==> src/rtl/ras_recur_ckpt_if.sv <==
// ras_recur_ckpt_if: predictor <-> return address stack bundle
// master (fetch predictor): drives push/pop/restore, reads top and checkpoint outputs
// slave (ras_recur_ckpt): consumes push/pop/restore, drives top_valid/top_target/ckpt_*
interface ras_recur_ckpt_if #(
    parameter int RAS_ENTRIES      = 8,
    parameter int RAS_TARGET_WIDTH = 31,
    parameter int RAS_RECUR_WIDTH  = 2
);
    localparam int LW = $clog2(RAS_ENTRIES);
    logic                        push_valid;
    logic [RAS_TARGET_WIDTH-1:0] push_target;
    logic                        pop_valid;
    logic                        top_valid;
    logic [RAS_TARGET_WIDTH-1:0] top_target;
    logic [LW-1:0]               ckpt_ptr;
    logic [LW:0]                 ckpt_count;
    logic [RAS_RECUR_WIDTH-1:0]  ckpt_recur;
    logic                        restore_valid;
    logic [LW-1:0]               restore_ptr;
    logic [LW:0]                 restore_count;
    logic [RAS_RECUR_WIDTH-1:0]  restore_recur;
    modport master (
        output push_valid, push_target, pop_valid, restore_valid, restore_ptr, restore_count, restore_recur,
        input  top_valid, top_target, ckpt_ptr, ckpt_count, ckpt_recur
    );
    modport slave (
        input  push_valid, push_target, pop_valid, restore_valid, restore_ptr, restore_count, restore_recur,
        output top_valid, top_target, ckpt_ptr, ckpt_count, ckpt_recur
    );
endinterface

==> src/rtl/ras_recur_ckpt.sv <==
// ras_recur_ckpt: circular return address stack with per-entry recursion counters and checkpoint restore
// CLK, RST (async active-high); bus: ras_recur_ckpt_if.slave carrying push/pop/restore in, top/ckpt out
module ras_recur_ckpt #(
    parameter int RAS_ENTRIES      = 8,
    parameter int RAS_TARGET_WIDTH = 31,
    parameter int RAS_RECUR_WIDTH  = 2
) (
    input logic            CLK,
    input logic            RST,
    ras_recur_ckpt_if.slave bus
);
    localparam int LW = $clog2(RAS_ENTRIES);
    localparam logic [LW:0] FULL = (LW+1)'(RAS_ENTRIES);
    logic [RAS_TARGET_WIDTH-1:0] tgt [RAS_ENTRIES];
    logic [RAS_RECUR_WIDTH-1:0]  rec [RAS_ENTRIES];
    logic [LW-1:0]               ptr;
    logic [LW:0]                 count;
    logic [LW-1:0]               ptr_inc;
    logic                        match;
    assign ptr_inc        = ptr + 1'b1;
    // a repeated call to the current top shares its entry until the counter saturates
    assign match          = (count != '0) && (bus.push_target == tgt[ptr]) && !(&rec[ptr]);
    assign bus.top_valid  = count != '0;
    assign bus.top_target = tgt[ptr];
    assign bus.ckpt_ptr   = ptr;
    assign bus.ckpt_count = count;
    assign bus.ckpt_recur = rec[ptr];
    always_ff @(posedge CLK or posedge RST) begin
        if (RST) begin
            for (int i = 0; i < RAS_ENTRIES; i++) begin
                tgt[i] <= '0;
                rec[i] <= '0;
            end
            ptr   <= '0;
            count <= '0;
        end else if (bus.restore_valid) begin
            ptr                   <= bus.restore_ptr;
            count                 <= bus.restore_count;
            rec[bus.restore_ptr]  <= bus.restore_recur;
        end else if (bus.push_valid && bus.pop_valid) begin
            // tail call: replace the top in place
            tgt[ptr] <= bus.push_target;
            rec[ptr] <= '0;
            if (count == '0) count <= 1'b1;
        end else if (bus.push_valid) begin
            if (match) begin
                rec[ptr] <= rec[ptr] + 1'b1;
            end else begin
                ptr          <= ptr_inc;
                tgt[ptr_inc] <= bus.push_target;
                rec[ptr_inc] <= '0;
                if (count != FULL) count <= count + 1'b1;
            end
        end else if (bus.pop_valid && count != '0) begin
            if (rec[ptr] != '0) begin
                rec[ptr] <= rec[ptr] - 1'b1;
            end else begin
                ptr   <= ptr - 1'b1;
                count <= count - 1'b1;
            end
        end
    end
endmodule

==> src/flat_wrapper.sv <==
// flat-port wrapper written by rule: the top's interface ports become plain ports
module ras_recur_ckpt_flat 
#(
    parameter int RAS_ENTRIES      = 8,
    parameter int RAS_TARGET_WIDTH = 31,
    parameter int RAS_RECUR_WIDTH  = 2
)
  (CLK, RST, bus_push_valid, bus_push_target, bus_pop_valid, bus_restore_valid, bus_restore_ptr, bus_restore_count, bus_restore_recur, bus_top_valid, bus_top_target, bus_ckpt_ptr, bus_ckpt_count, bus_ckpt_recur);
  ras_recur_ckpt_if #(.RAS_ENTRIES(RAS_ENTRIES), .RAS_TARGET_WIDTH(RAS_TARGET_WIDTH), .RAS_RECUR_WIDTH(RAS_RECUR_WIDTH)) bus_i ();
  input logic CLK;
  input logic RST;
  input wire logic [$bits(bus_i.push_valid)-1:0] bus_push_valid;
  input wire logic [$bits(bus_i.push_target)-1:0] bus_push_target;
  input wire logic [$bits(bus_i.pop_valid)-1:0] bus_pop_valid;
  input wire logic [$bits(bus_i.restore_valid)-1:0] bus_restore_valid;
  input wire logic [$bits(bus_i.restore_ptr)-1:0] bus_restore_ptr;
  input wire logic [$bits(bus_i.restore_count)-1:0] bus_restore_count;
  input wire logic [$bits(bus_i.restore_recur)-1:0] bus_restore_recur;
  output wire logic [$bits(bus_i.top_valid)-1:0] bus_top_valid;
  output wire logic [$bits(bus_i.top_target)-1:0] bus_top_target;
  output wire logic [$bits(bus_i.ckpt_ptr)-1:0] bus_ckpt_ptr;
  output wire logic [$bits(bus_i.ckpt_count)-1:0] bus_ckpt_count;
  output wire logic [$bits(bus_i.ckpt_recur)-1:0] bus_ckpt_recur;
  assign bus_i.push_valid = bus_push_valid;
  assign bus_i.push_target = bus_push_target;
  assign bus_i.pop_valid = bus_pop_valid;
  assign bus_i.restore_valid = bus_restore_valid;
  assign bus_i.restore_ptr = bus_restore_ptr;
  assign bus_i.restore_count = bus_restore_count;
  assign bus_i.restore_recur = bus_restore_recur;
  assign bus_top_valid = bus_i.top_valid;
  assign bus_top_target = bus_i.top_target;
  assign bus_ckpt_ptr = bus_i.ckpt_ptr;
  assign bus_ckpt_count = bus_i.ckpt_count;
  assign bus_ckpt_recur = bus_i.ckpt_recur;
  ras_recur_ckpt #(.RAS_ENTRIES(RAS_ENTRIES), .RAS_TARGET_WIDTH(RAS_TARGET_WIDTH), .RAS_RECUR_WIDTH(RAS_RECUR_WIDTH)) u_core (.CLK(CLK), .RST(RST), .bus(bus_i));
endmodule
==> config.mk <==
export PLATFORM = ihp-sg13g2
export DESIGN_NAME = ras_recur_ckpt_flat
export DESIGN_NICKNAME = d
export VERILOG_FILES = /design/src/rtl/ras_recur_ckpt_if.sv /design/src/rtl/ras_recur_ckpt.sv /design/src/flat_wrapper.sv
export SDC_FILE = /design/constraint.sdc
export NUM_CORES = 1
export LEC_CHECK = 0
export BUFFER_PORTS_ARGS = -buffer_cell sg13g2_buf_2
export CELL_PAD_IN_SITES_DETAIL_PLACEMENT = 1
export CELL_PAD_IN_SITES_GLOBAL_PLACEMENT = 1
export CORE_UTILIZATION = 55
export DETAILED_ROUTE_END_ITERATION = 16
export PLACE_DENSITY = 0.87
export SYNTH_ARGS = -nofsm -noshare
export SYNTH_HDL_FRONTEND = slang
export SYNTH_SLANG_ARGS = --single-unit
==> constraint.sdc <==
create_clock -name CLK -period 7.4 [get_ports CLK]
set_input_delay 0.37 -clock CLK [delete_from_list [all_inputs] [get_ports CLK]]
set_output_delay 0.37 -clock CLK [all_outputs]
set_load 0.005 [all_outputs]
==> results of run 1 <==
power breakdown:
group | switching [uW] | internal, uW
Clock | 459 | 872
Combinational | 771 | 774
Sequential | 290 | 2920
metal layers:
| metal | up-vias | wire [um] | share of wire | GRT usage |
|---|---|---|---|---|
| Metal3 | 540 | 29000 | 0.43 | 0.201 |
| Metal5 | - | 62 | 0.00092 | 0 |
| Metal4 | 7 | 4030 | 0.060 | 0.00593 |
| Metal2 | 5969 | 34600 | 0.51 | 0.343 |
| Metal1 | 5439 | - | - | - |
state kept, by name, indices dropped and copies added, names as in the netlist:
name                   cells
u_core.bus.ckpt_count      4
u_core.bus.ckpt_ptr        3
u_core.rec                16
u_core.tgt               248
worst max-delay path: stages, from the launching register on:
cell      delay, ns
dfrbpq_1       0.23
buf_1          0.17
buf_1          0.24
buf_1          0.22
buf_1          0.26
buf_1          0.24
mux4_1         0.14
nor2_1         0.04
a221oi_1       0.16
xnor2_1        0.14
nand4_1        0.19
nor4_2         0.23
nand2_1        0.11
nor2_2         0.10
buf_1          0.21
nor3_1         0.09
o21ai_1        0.45
buf_1          0.34
buf_1          0.30
buf_1          0.24
mux2_1         0.20
how the worst min path moves through the flow:
stage / from / endpoint / slack, ns / cells past startpoint
after global placement: u_core.rec[1] / u_core.rec[1] / 0.30 / 2
final: bus_push_target[2] / u_core.tgt[219] / 0.24 / 3
after detailed placement: u_core.tgt[202] / u_core.tgt[202] / 0.31 / 1
after CTS: bus_push_target[2] / u_core.tgt[219] / 0.22 / 3
after floorplan: u_core.tgt[219] / u_core.tgt[219] / 0.28 / 2
after global routing: bus_push_target[2] / u_core.tgt[219] / 0.21 / 3
cell usage in the layout (no fill, tap or decap), drive strengths merged:
cell	instances
mux4	12
a21o	13
nor2b	12
dfrbpq	271
or3	12
and4	3
nand4	17
and2	22
and3	4
mux2	309
a221oi	18
inv	37
nand2	64
xor2	3
o21ai	78
nand3	64
nand2b	55
nor3	23
or4	1
or2	14
nand3b	8
xnor2	17
nor4	13
buf	317
nor2	108
a22oi	16
a21oi	56
area by class of cell:
class	instances	share of cell area
Clock buffer	49	0.0685
Timing Repair Buffer	268	0.0709
Multi-Input combinational cell	942	0.405
Sequential cell	271	0.449
Clock inverter	1	0.000184
Inverter	36	0.00680
kinds of logic (layout without fill, tap and decap cells):
| logic type | Yosys count | in the layout | share of synthesized area |
|---|---|---|---|
| AO/OA/AOI/OAI | 181 | 181 | 0.0672 |
| multiplexers | 321 | 321 | 0.222 |
| buffers and inverters | 169 | 354 | 0.0730 |
| AND/OR/NAND/NOR | 420 | 420 | 0.140 |
| flip-flops | 271 | 271 | 0.487 |
| XOR/XNOR | 20 | 20 | 0.0107 |
stage by stage:
| stage | hold slack, ns | cell area, um2 | cells | total power [uW] |
|---|---|---|---|---|
| global route | 0.212 | 29600 | 1567 | 6300 |
| CTS | 0.218 | 29600 | 1567 | 6070 |
| global placement | 0.301 | 27600 | 1517 | 4610 |
| floorplan | 0.280 | 27300 | 1382 | 4250 |
| detailed placement | 0.309 | 27600 | 1517 | 4680 |
| finish | 0.243 | 29600 | 1567 | 6090 |
==> impl_metrics.json, run 1 <==
{
  "synth_area_per_cell_um2": 19.7,
  "status": "finished clean",
  "r2r_cells": 20,
  "p_leak_uw": 1.25,
  "clock_latency_ns": 0.31,
  "syn_inst": 1382,
  "post-place-ws_ns": 3.11,
  "period_needed_ns": 4.45,
  "area_growth_pct": 8.59,
  "cts_hold_buf": 0,
  "nNetsFinal": 1607,
  "port_buffers": 85,
  "wirelength_mm": 67.7,
  "final-max-slew-violation-count": 0,
  "gp_congestion": 0.505,
  "overflow": 0,
  "drv_fanout": 0,
  "grt_pass1_vias": 12300,
  "core_mm2": 0.0487,
  "synthTopCellsByArea": "dfrbpq_1 (49%), mux2_1 (21%), nor2_1 (2.7%)",
  "synth_top_area_share": 0.487,
  "reg2reg_slack_ns": 2.95,
  "critPathLaunch": "u_core.bus.ckpt_ptr[2]",
  "drt_iter0_drc": 973,
  "p_per_area_mw_per_mm2": 206,
  "n_tap_cell": 0,
  "num_rows": 58,
  "cts_setup_buffers": 0,
  "num-fill-cells": 2880,
  "cts_tree": "done",
  "max-cap-violations": 0,
  "layout-drive-gt1-share": 0.101,
  "seq_area_mm2": 0.0133,
  "numCtsBuffers": 43,
  "yosys.area.top_type": "dfrbpq_1",
  "worstReg2RegStart": "u_core.bus.ckpt_ptr[2]",
  "grt_start_max_net_pins": 9,
  "antenna_found_initial": 0,
  "crit_fanout": 8,
  "path_clk_slew_ns": 0.03,
  "die_w_um": 258,
  "tns_ns": 0,
  "multi_input_area_mm2": 0.0120,
  "cp.required_ns": 7.59,
  "critPathKind": "reg -> reg",
  "die_y_um": 258,
  "synth_most_common_cell": "mux2_1",
  "synth_ff_type": "dfrbpq_1",
  "fin_util": 0.607,
  "die_area_mm2": 0.0664,
  "setup_viol": 0,
  "ys.warnings.count": 1,
  "cts.htree.levels": 3,
  "track_usage": 0.134,
  "rsz0062_at_grt": "no",
  "crit_end": "u_core.tgt[31]",
  "place_hpwl_mm": 47.2,
  "clockBufferDepth": 3,
  "slew_headroom": 0.732,
  "max_freq_mhz": 225,
  "cp-end-kind": "flip-flop",
  "hold_viol": 0,
  "synth.cell_area_mm2": 0.0273,
  "start_util": 0.559,
  "drc_errors": 0,
  "worstSetupStartpointType": "flip-flop",
  "critical_path_arrival_ns": 4.64,
  "vias": 12000,
  "setup_slack_ns": 2.95,
  "numClockSinks": 271,
  "synth_top_cells_by_count": "mux2_1 (309), dfrbpq_1 (271), nor2_1 (102)",
  "grt_pass1_wl_mm": 101,
  "n_antenna_cell": 0,
  "min_path_type": "in -> reg",
  "num_io_pins": 86,
  "min_period_over_period": 0.601,
  "postCtsResizedCells": 0,
  "skew_ns": 0.00845,
  "worst_pin_slew_ns": 0.673,
  "via_per_inst": 7.63,
  "yosysSeqAreaShare": 0.487,
  "wl_per_cell_um": 43.2,
  "synth_seq_cells": 271,
  "yosysUniqueCellTypes": 38,
  "ant_nets": 0,
  "dr.pass1.iters": 5,
  "syn_nets": 1427,
  "r2r_end": "u_core.tgt[31]",
  "ir_worst_vdd_mv": 4.46,
  "cts_root_buf": "buf_8"
}
Note: power is estimated with default switching activity, not from simulation.
==> inputs of run 2 (changes only) <==
Settings changed: CORE_UTILIZATION 55 to 51, PLACE_DENSITY 0.87 to 0.81.
Clock period 7.4 ns to 4.2 ns, I/O delays scaled along.
==> run 2 against run 1 <==
  * Non-clock buffer count is 7 higher
  * Largest power group unchanged
  * Critical path type unchanged
  * Final area is 0.30% higher
  * Power is 75% higher
  * Die area is 6.8% higher
  * Cell count is 0.45% higher
==> impl_metrics.json, run 2 (synthesized netlist as in run 1, its figures left out) <==
{
  "ant_nets": 0,
  "drt_iter0_drc": 601,
  "post_dp_cell_area_mm2": 0.0277,
  "postCtsResizedCells": 0,
  "die_area_mm2": 0.0708,
  "layout_common_cells": "mux2_1 (309), dfrbpq_1 (271), buf_1 (178), nor2_1 (102), buf_2 (96)",
  "dr.pass1.iters": 5,
  "cts_hold_buf": 0,
  "num-fill-cells": 3192,
  "dr_wl_metal3_mm": 29.1,
  "final_common_cell": "mux2_1",
  "gp_congestion": 0.497,
  "final-max-slew-violation-count": 0,
  "grt_pass1_wl_mm": 96.0,
  "r2r_cells": 17,
  "port_buffers": 85,
  "n_tap_cell": 0,
  "max_freq_mhz": 277,
  "start_util": 0.521,
  "seq_area_mm2": 0.0133,
  "worstSetupStartpointType": "flip-flop",
  "num_io_pins": 86,
  "p_leak_uw": 1.48,
  "setup_slack_ns": 0.592,
  "min_to": "u_core.bus.ckpt_count[0]",
  "critical_path_arrival_ns": 3.79,
  "antenna_found_initial": 0,
  "critPathKind": "reg -> reg",
  "cts_root_buf": "buf_8",
  "whs_path_depth": 3,
  "clockBufferDepth": 3,
  "period_needed_ns": 3.61,
  "postLayoutCellArea_mm2": 0.0297,
  "hold_viol": 0,
  "overflow": 0,
  "path_clk_slew_ns": 0.03,
  "vias": 11400,
  "wirelength_mm": 64.3,
  "tns_ns": 0,
  "clock_latency_ns": 0.31,
  "grt_start_max_net_pins": 9,
  "wl_per_cell_um": 40.8,
  "status": "finished clean",
  "min_path_type": "in -> reg",
  "num_rows": 60,
  "max-cap-violations": 0,
  "cts.htree.levels": 3,
  "multi_input_area_mm2": 0.0120,
  "dr_wl_metal4_mm": 1.61,
  "ir_worst_vdd_mv": 4.17,
  "die_w_um": 266,
  "hold_start": "bus_restore_count[0]",
  "reg2reg_slack_ns": 0.59,
  "numClockSinks": 271,
  "rsz0062_at_grt": "no",
  "setup_viol": 0,
  "cts_setup_buffers": 0,
  "post-place-ws_ns": 0.608,
  "via_per_inst": 7.23,
  "drv_fanout": 0,
  "worstReg2RegStart": "u_core.bus.ckpt_ptr[1]",
  "worst_pin_slew_ns": 0.593,
  "place_hpwl_mm": 47.6,
  "skew_ns": 0.00929,
  "min_period_over_period": 0.859,
  "r2r_end": "u_core.tgt[89]",
  "drc_errors": 0,
  "cp-end-kind": "flip-flop",
  "grt_pass1_vias": 12300,
  "metal2_length_mm": 33.6,
  "n_antenna_cell": 0,
  "p_per_area_mw_per_mm2": 359,
  "crit_fanout": 8,
  "die_y_um": 266,
  "top_register": "u_core.tgt",
  "top_layer_used": "Metal5",
  "cts_tree": "done",
  "core_mm2": 0.0524,
  "numCtsBuffers": 43,
  "area_growth_pct": 8.92,
  "slew_headroom": 0.764,
  "largest_reg_flops": 248,
  "track_usage": 0.118,
  "layout-drive-gt1-share": 0.109,
  "fin_util": 0.567,
  "nNetsFinal": 1614,
  "cp.required_ns": 4.39
}
run 2: cell count changes in the layout (fill, tap and decap cells not counted), sizes merged:
cell and change:
buf +7
run 2: power by group:
part,internal [uW],switching (uW)
clock,1540,801
combinational,1370,1310
sequential,5150,477
run 2: worst max-delay path by stage:
stage | start | end | slack, ns | cells past startpoint
2_1_floorplan | RST | u_core.bus.ckpt_count[0] | 1.47 | 1
3_3_place_gp | u_core.bus.ckpt_ptr[0] | u_core.tgt[53] | 0.66 | 15
3_5_place_dp | u_core.bus.ckpt_ptr[0] | u_core.tgt[89] | 0.61 | 16
4_1_cts | u_core.bus.ckpt_ptr[0] | u_core.tgt[60] | 0.58 | 15
5_1_grt | u_core.bus.ckpt_ptr[0] | u_core.tgt[89] | 0.32 | 16
6_report | u_core.bus.ckpt_ptr[1] | u_core.tgt[89] | 0.59 | 17
run 2: routing by layer:
layer | track usage | vias up
Metal1 | - | 5453
Metal2 | 0.289 | 5683
Metal3 | 0.191 | 245
Metal4 | 0.00243 | 2
Metal5 | 0 | -
run 2: area by class of cell:
cell class,instances,area share
clock buffers,49,0.0683
clock inverters,1,0.000183
inverters,36,0.00685
multi-input cells,942,0.404
flip-flops and latches,271,0.447
repair buffers,275,0.0736
run 2: worst max-delay path: stages, from the launching register on:
cell and delay, ns:
dfrbpq_1 0.24, buf_1 0.20, buf_1 0.24, nand2b_1 0.10, buf_1 0.28, nor2_1 0.14
nor4_2 0.24, xnor2_1 0.14, nand3_1 0.19, nor4_2 0.24, nand3_1 0.14, nor2_2 0.07
buf_1 0.16, nor3_1 0.07, o21ai_1 0.40, buf_2 0.27, buf_2 0.18, mux2_1 0.19
run 2: through the flow:
stage	std cells	total power (uW)	hold slack [ns]
finish	1574	10600	0.0854
global route	1574	11000	0.0672
CTS	1574	10600	0.0563
detailed placement	1524	8250	0.298
global placement	1524	8120	0.298
floorplan	1382	7440	0.280
==> inputs of run 3 (changes only) <==
Settings changed: PLACE_DENSITY 0.81 to unset, PLACE_DENSITY_LB_ADDON set to 0.1.
==> run 3 against run 2 <==
  * Cell count up 0.25%
  * Highest routed layer unchanged
  * Die area did not move
  * First-iteration DRC count down 6.2%
==> impl_metrics.json, run 3 (synthesized netlist as in run 1, its figures left out) <==
{
  "final_cells": 1578,
  "ant_nets": 0,
  "numCtsBuffers": 43,
  "top_register": "u_core.tgt",
  "n_tap_cell": 0,
  "p_total_uw": 10600,
  "p_leak_uw": 1.49,
  "num_io_pins": 86,
  "place_hpwl_mm": 48.9,
  "antenna_found_initial": 0,
  "final_common_cell": "mux2_1",
  "core_mm2": 0.0524,
  "multi_input_area_mm2": 0.0120,
  "dr.pass1.iters": 5,
  "drv_fanout": 0,
  "n_antenna_cell": 0,
  "die_w_um": 266,
  "nNetsFinal": 1618,
  "cp-end-kind": "flip-flop",
  "path_clk_slew_ns": 0.03,
  "port_buffers": 85,
  "ir_worst_vdd_mv": 4.96,
  "area_growth_pct": 9.11,
  "postCtsResizedCells": 0,
  "max_freq_mhz": 274,
  "via_per_inst": 7.16,
  "wl_per_cell_um": 40.9,
  "largest_reg_flops": 248,
  "max-cap-violations": 0,
  "setup_viol": 0,
  "slew_headroom": 0.659,
  "drt_iter0_drc": 564,
  "wirelength_mm": 64.6,
  "r2r_cells": 16,
  "cts_hold_buf": 0,
  "cp.required_ns": 4.38,
  "num-fill-cells": 3146,
  "overflow": 0,
  "layout-drive-gt1-share": 0.112,
  "period_needed_ns": 3.65,
  "cts_setup_buffers": 0,
  "min_path_type": "in -> reg",
  "critical_path_arrival_ns": 3.83,
  "grt_start_max_net_pins": 9,
  "skew_ns": 0.0133,
  "drc_errors": 0,
  "placed_cells": 1528,
  "numClockSinks": 271,
  "post_dp_cell_area_mm2": 0.0277,
  "die_area_mm2": 0.0708,
  "min_period_over_period": 0.868,
  "worstSetupStartpointType": "flip-flop",
  "clockBufferDepth": 3,
  "status": "finished clean",
  "layout_common_cells": "mux2_1 (309), dfrbpq_1 (271), buf_1 (176), nor2_1 (102), buf_2 (100)",
  "grt_pass1_wl_mm": 95.5,
  "rsz0062_at_grt": "no",
  "clock_latency_ns": 0.31,
  "tns_ns": 0,
  "num_rows": 60,
  "whs_path_depth": 3,
  "cts.htree.levels": 3,
  "seq_area_mm2": 0.0133,
  "final-max-slew-violation-count": 0,
  "crit_fanout": 8,
  "setup_slack_ns": 0.555,
  "gp_congestion": 0.506,
  "start_util": 0.521,
  "cts_tree": "done",
  "worst_pin_slew_ns": 0.854,
  "postLayoutCellArea_mm2": 0.0297,
  "track_usage": 0.119,
  "p_per_area_mw_per_mm2": 357,
  "cts_root_buf": "buf_8",
  "hold_viol": 0,
  "vias": 11300,
  "die_y_um": 266,
  "critPathKind": "reg -> reg",
  "grt_pass1_vias": 12100,
  "post-place-ws_ns": 0.612
}
run 3: report_power, final:
part,switching (uW),internal [uW],total (uW)
combinational,1290,1370,2660
clock,808,1540,2350
sequential,458,5150,5610
total,2550,8060,10600
run 3: worst paths after layout:
| check | from | to | slack (ns) |
|---|---|---|---|
| worst max-delay path | u_core.bus.ckpt_ptr[0] | u_core.tgt[143] | 0.55 |
| worst min-delay path | bus_restore_count[0] | u_core.bus.ckpt_count[0] | 0.09 |
| worst max register to register | u_core.bus.ckpt_ptr[0] | u_core.tgt[143] | 0.55 |
| worst min register to register | u_core.tgt[201] | u_core.tgt[201] | 0.31 |
| max in group asynchronous | RST | u_core.tgt[104] | 2.80 |
| min in group asynchronous | RST | u_core.tgt[187] | 0.18 |
run 3: layer usage:
layer	routed length, um	share of wire	track usage	vias to the layer above
Metal5	81	0.0013	0	-
Metal4	1940	0.030	0.00304	9
Metal3	29500	0.46	0.197	247
Metal2	33100	0.51	0.283	5582
Metal1	-	-	-	5463
run 3: worst max-delay path, stage by stage (launching register included):
cell,delay [ns]
dfrbpq_1,0.28
buf_1,0.17
buf_2,0.18
buf_1,0.26
mux2_1,0.16
nor2_1,0.04
nor4_2,0.22
xnor2_1,0.19
nand3_1,0.30
nor4_2,0.22
nand3_1,0.13
nor2_2,0.08
buf_1,0.17
nor3_1,0.07
o21ai_1,0.52
buf_2,0.32
mux2_1,0.20
run 3: area by class of cell:
class / count / share of cell area
Inverter: 36 / 0.00683
Timing Repair Buffer: 279 / 0.0752
Multi-Input combinational cell: 942 / 0.403
Clock inverter: 1 / 0.000183
Clock buffer: 49 / 0.0682
Sequential cell: 271 / 0.446
run 3: metrics by stage:
stage / hold WS [ns] / util
global placement: 0.295 / 0.529
floorplan: 0.280 / -
global route: 0.0656 / 0.568
detailed placement: 0.301 / 0.529
CTS: 0.0701 / 0.568
finish: 0.0918 / 0.568
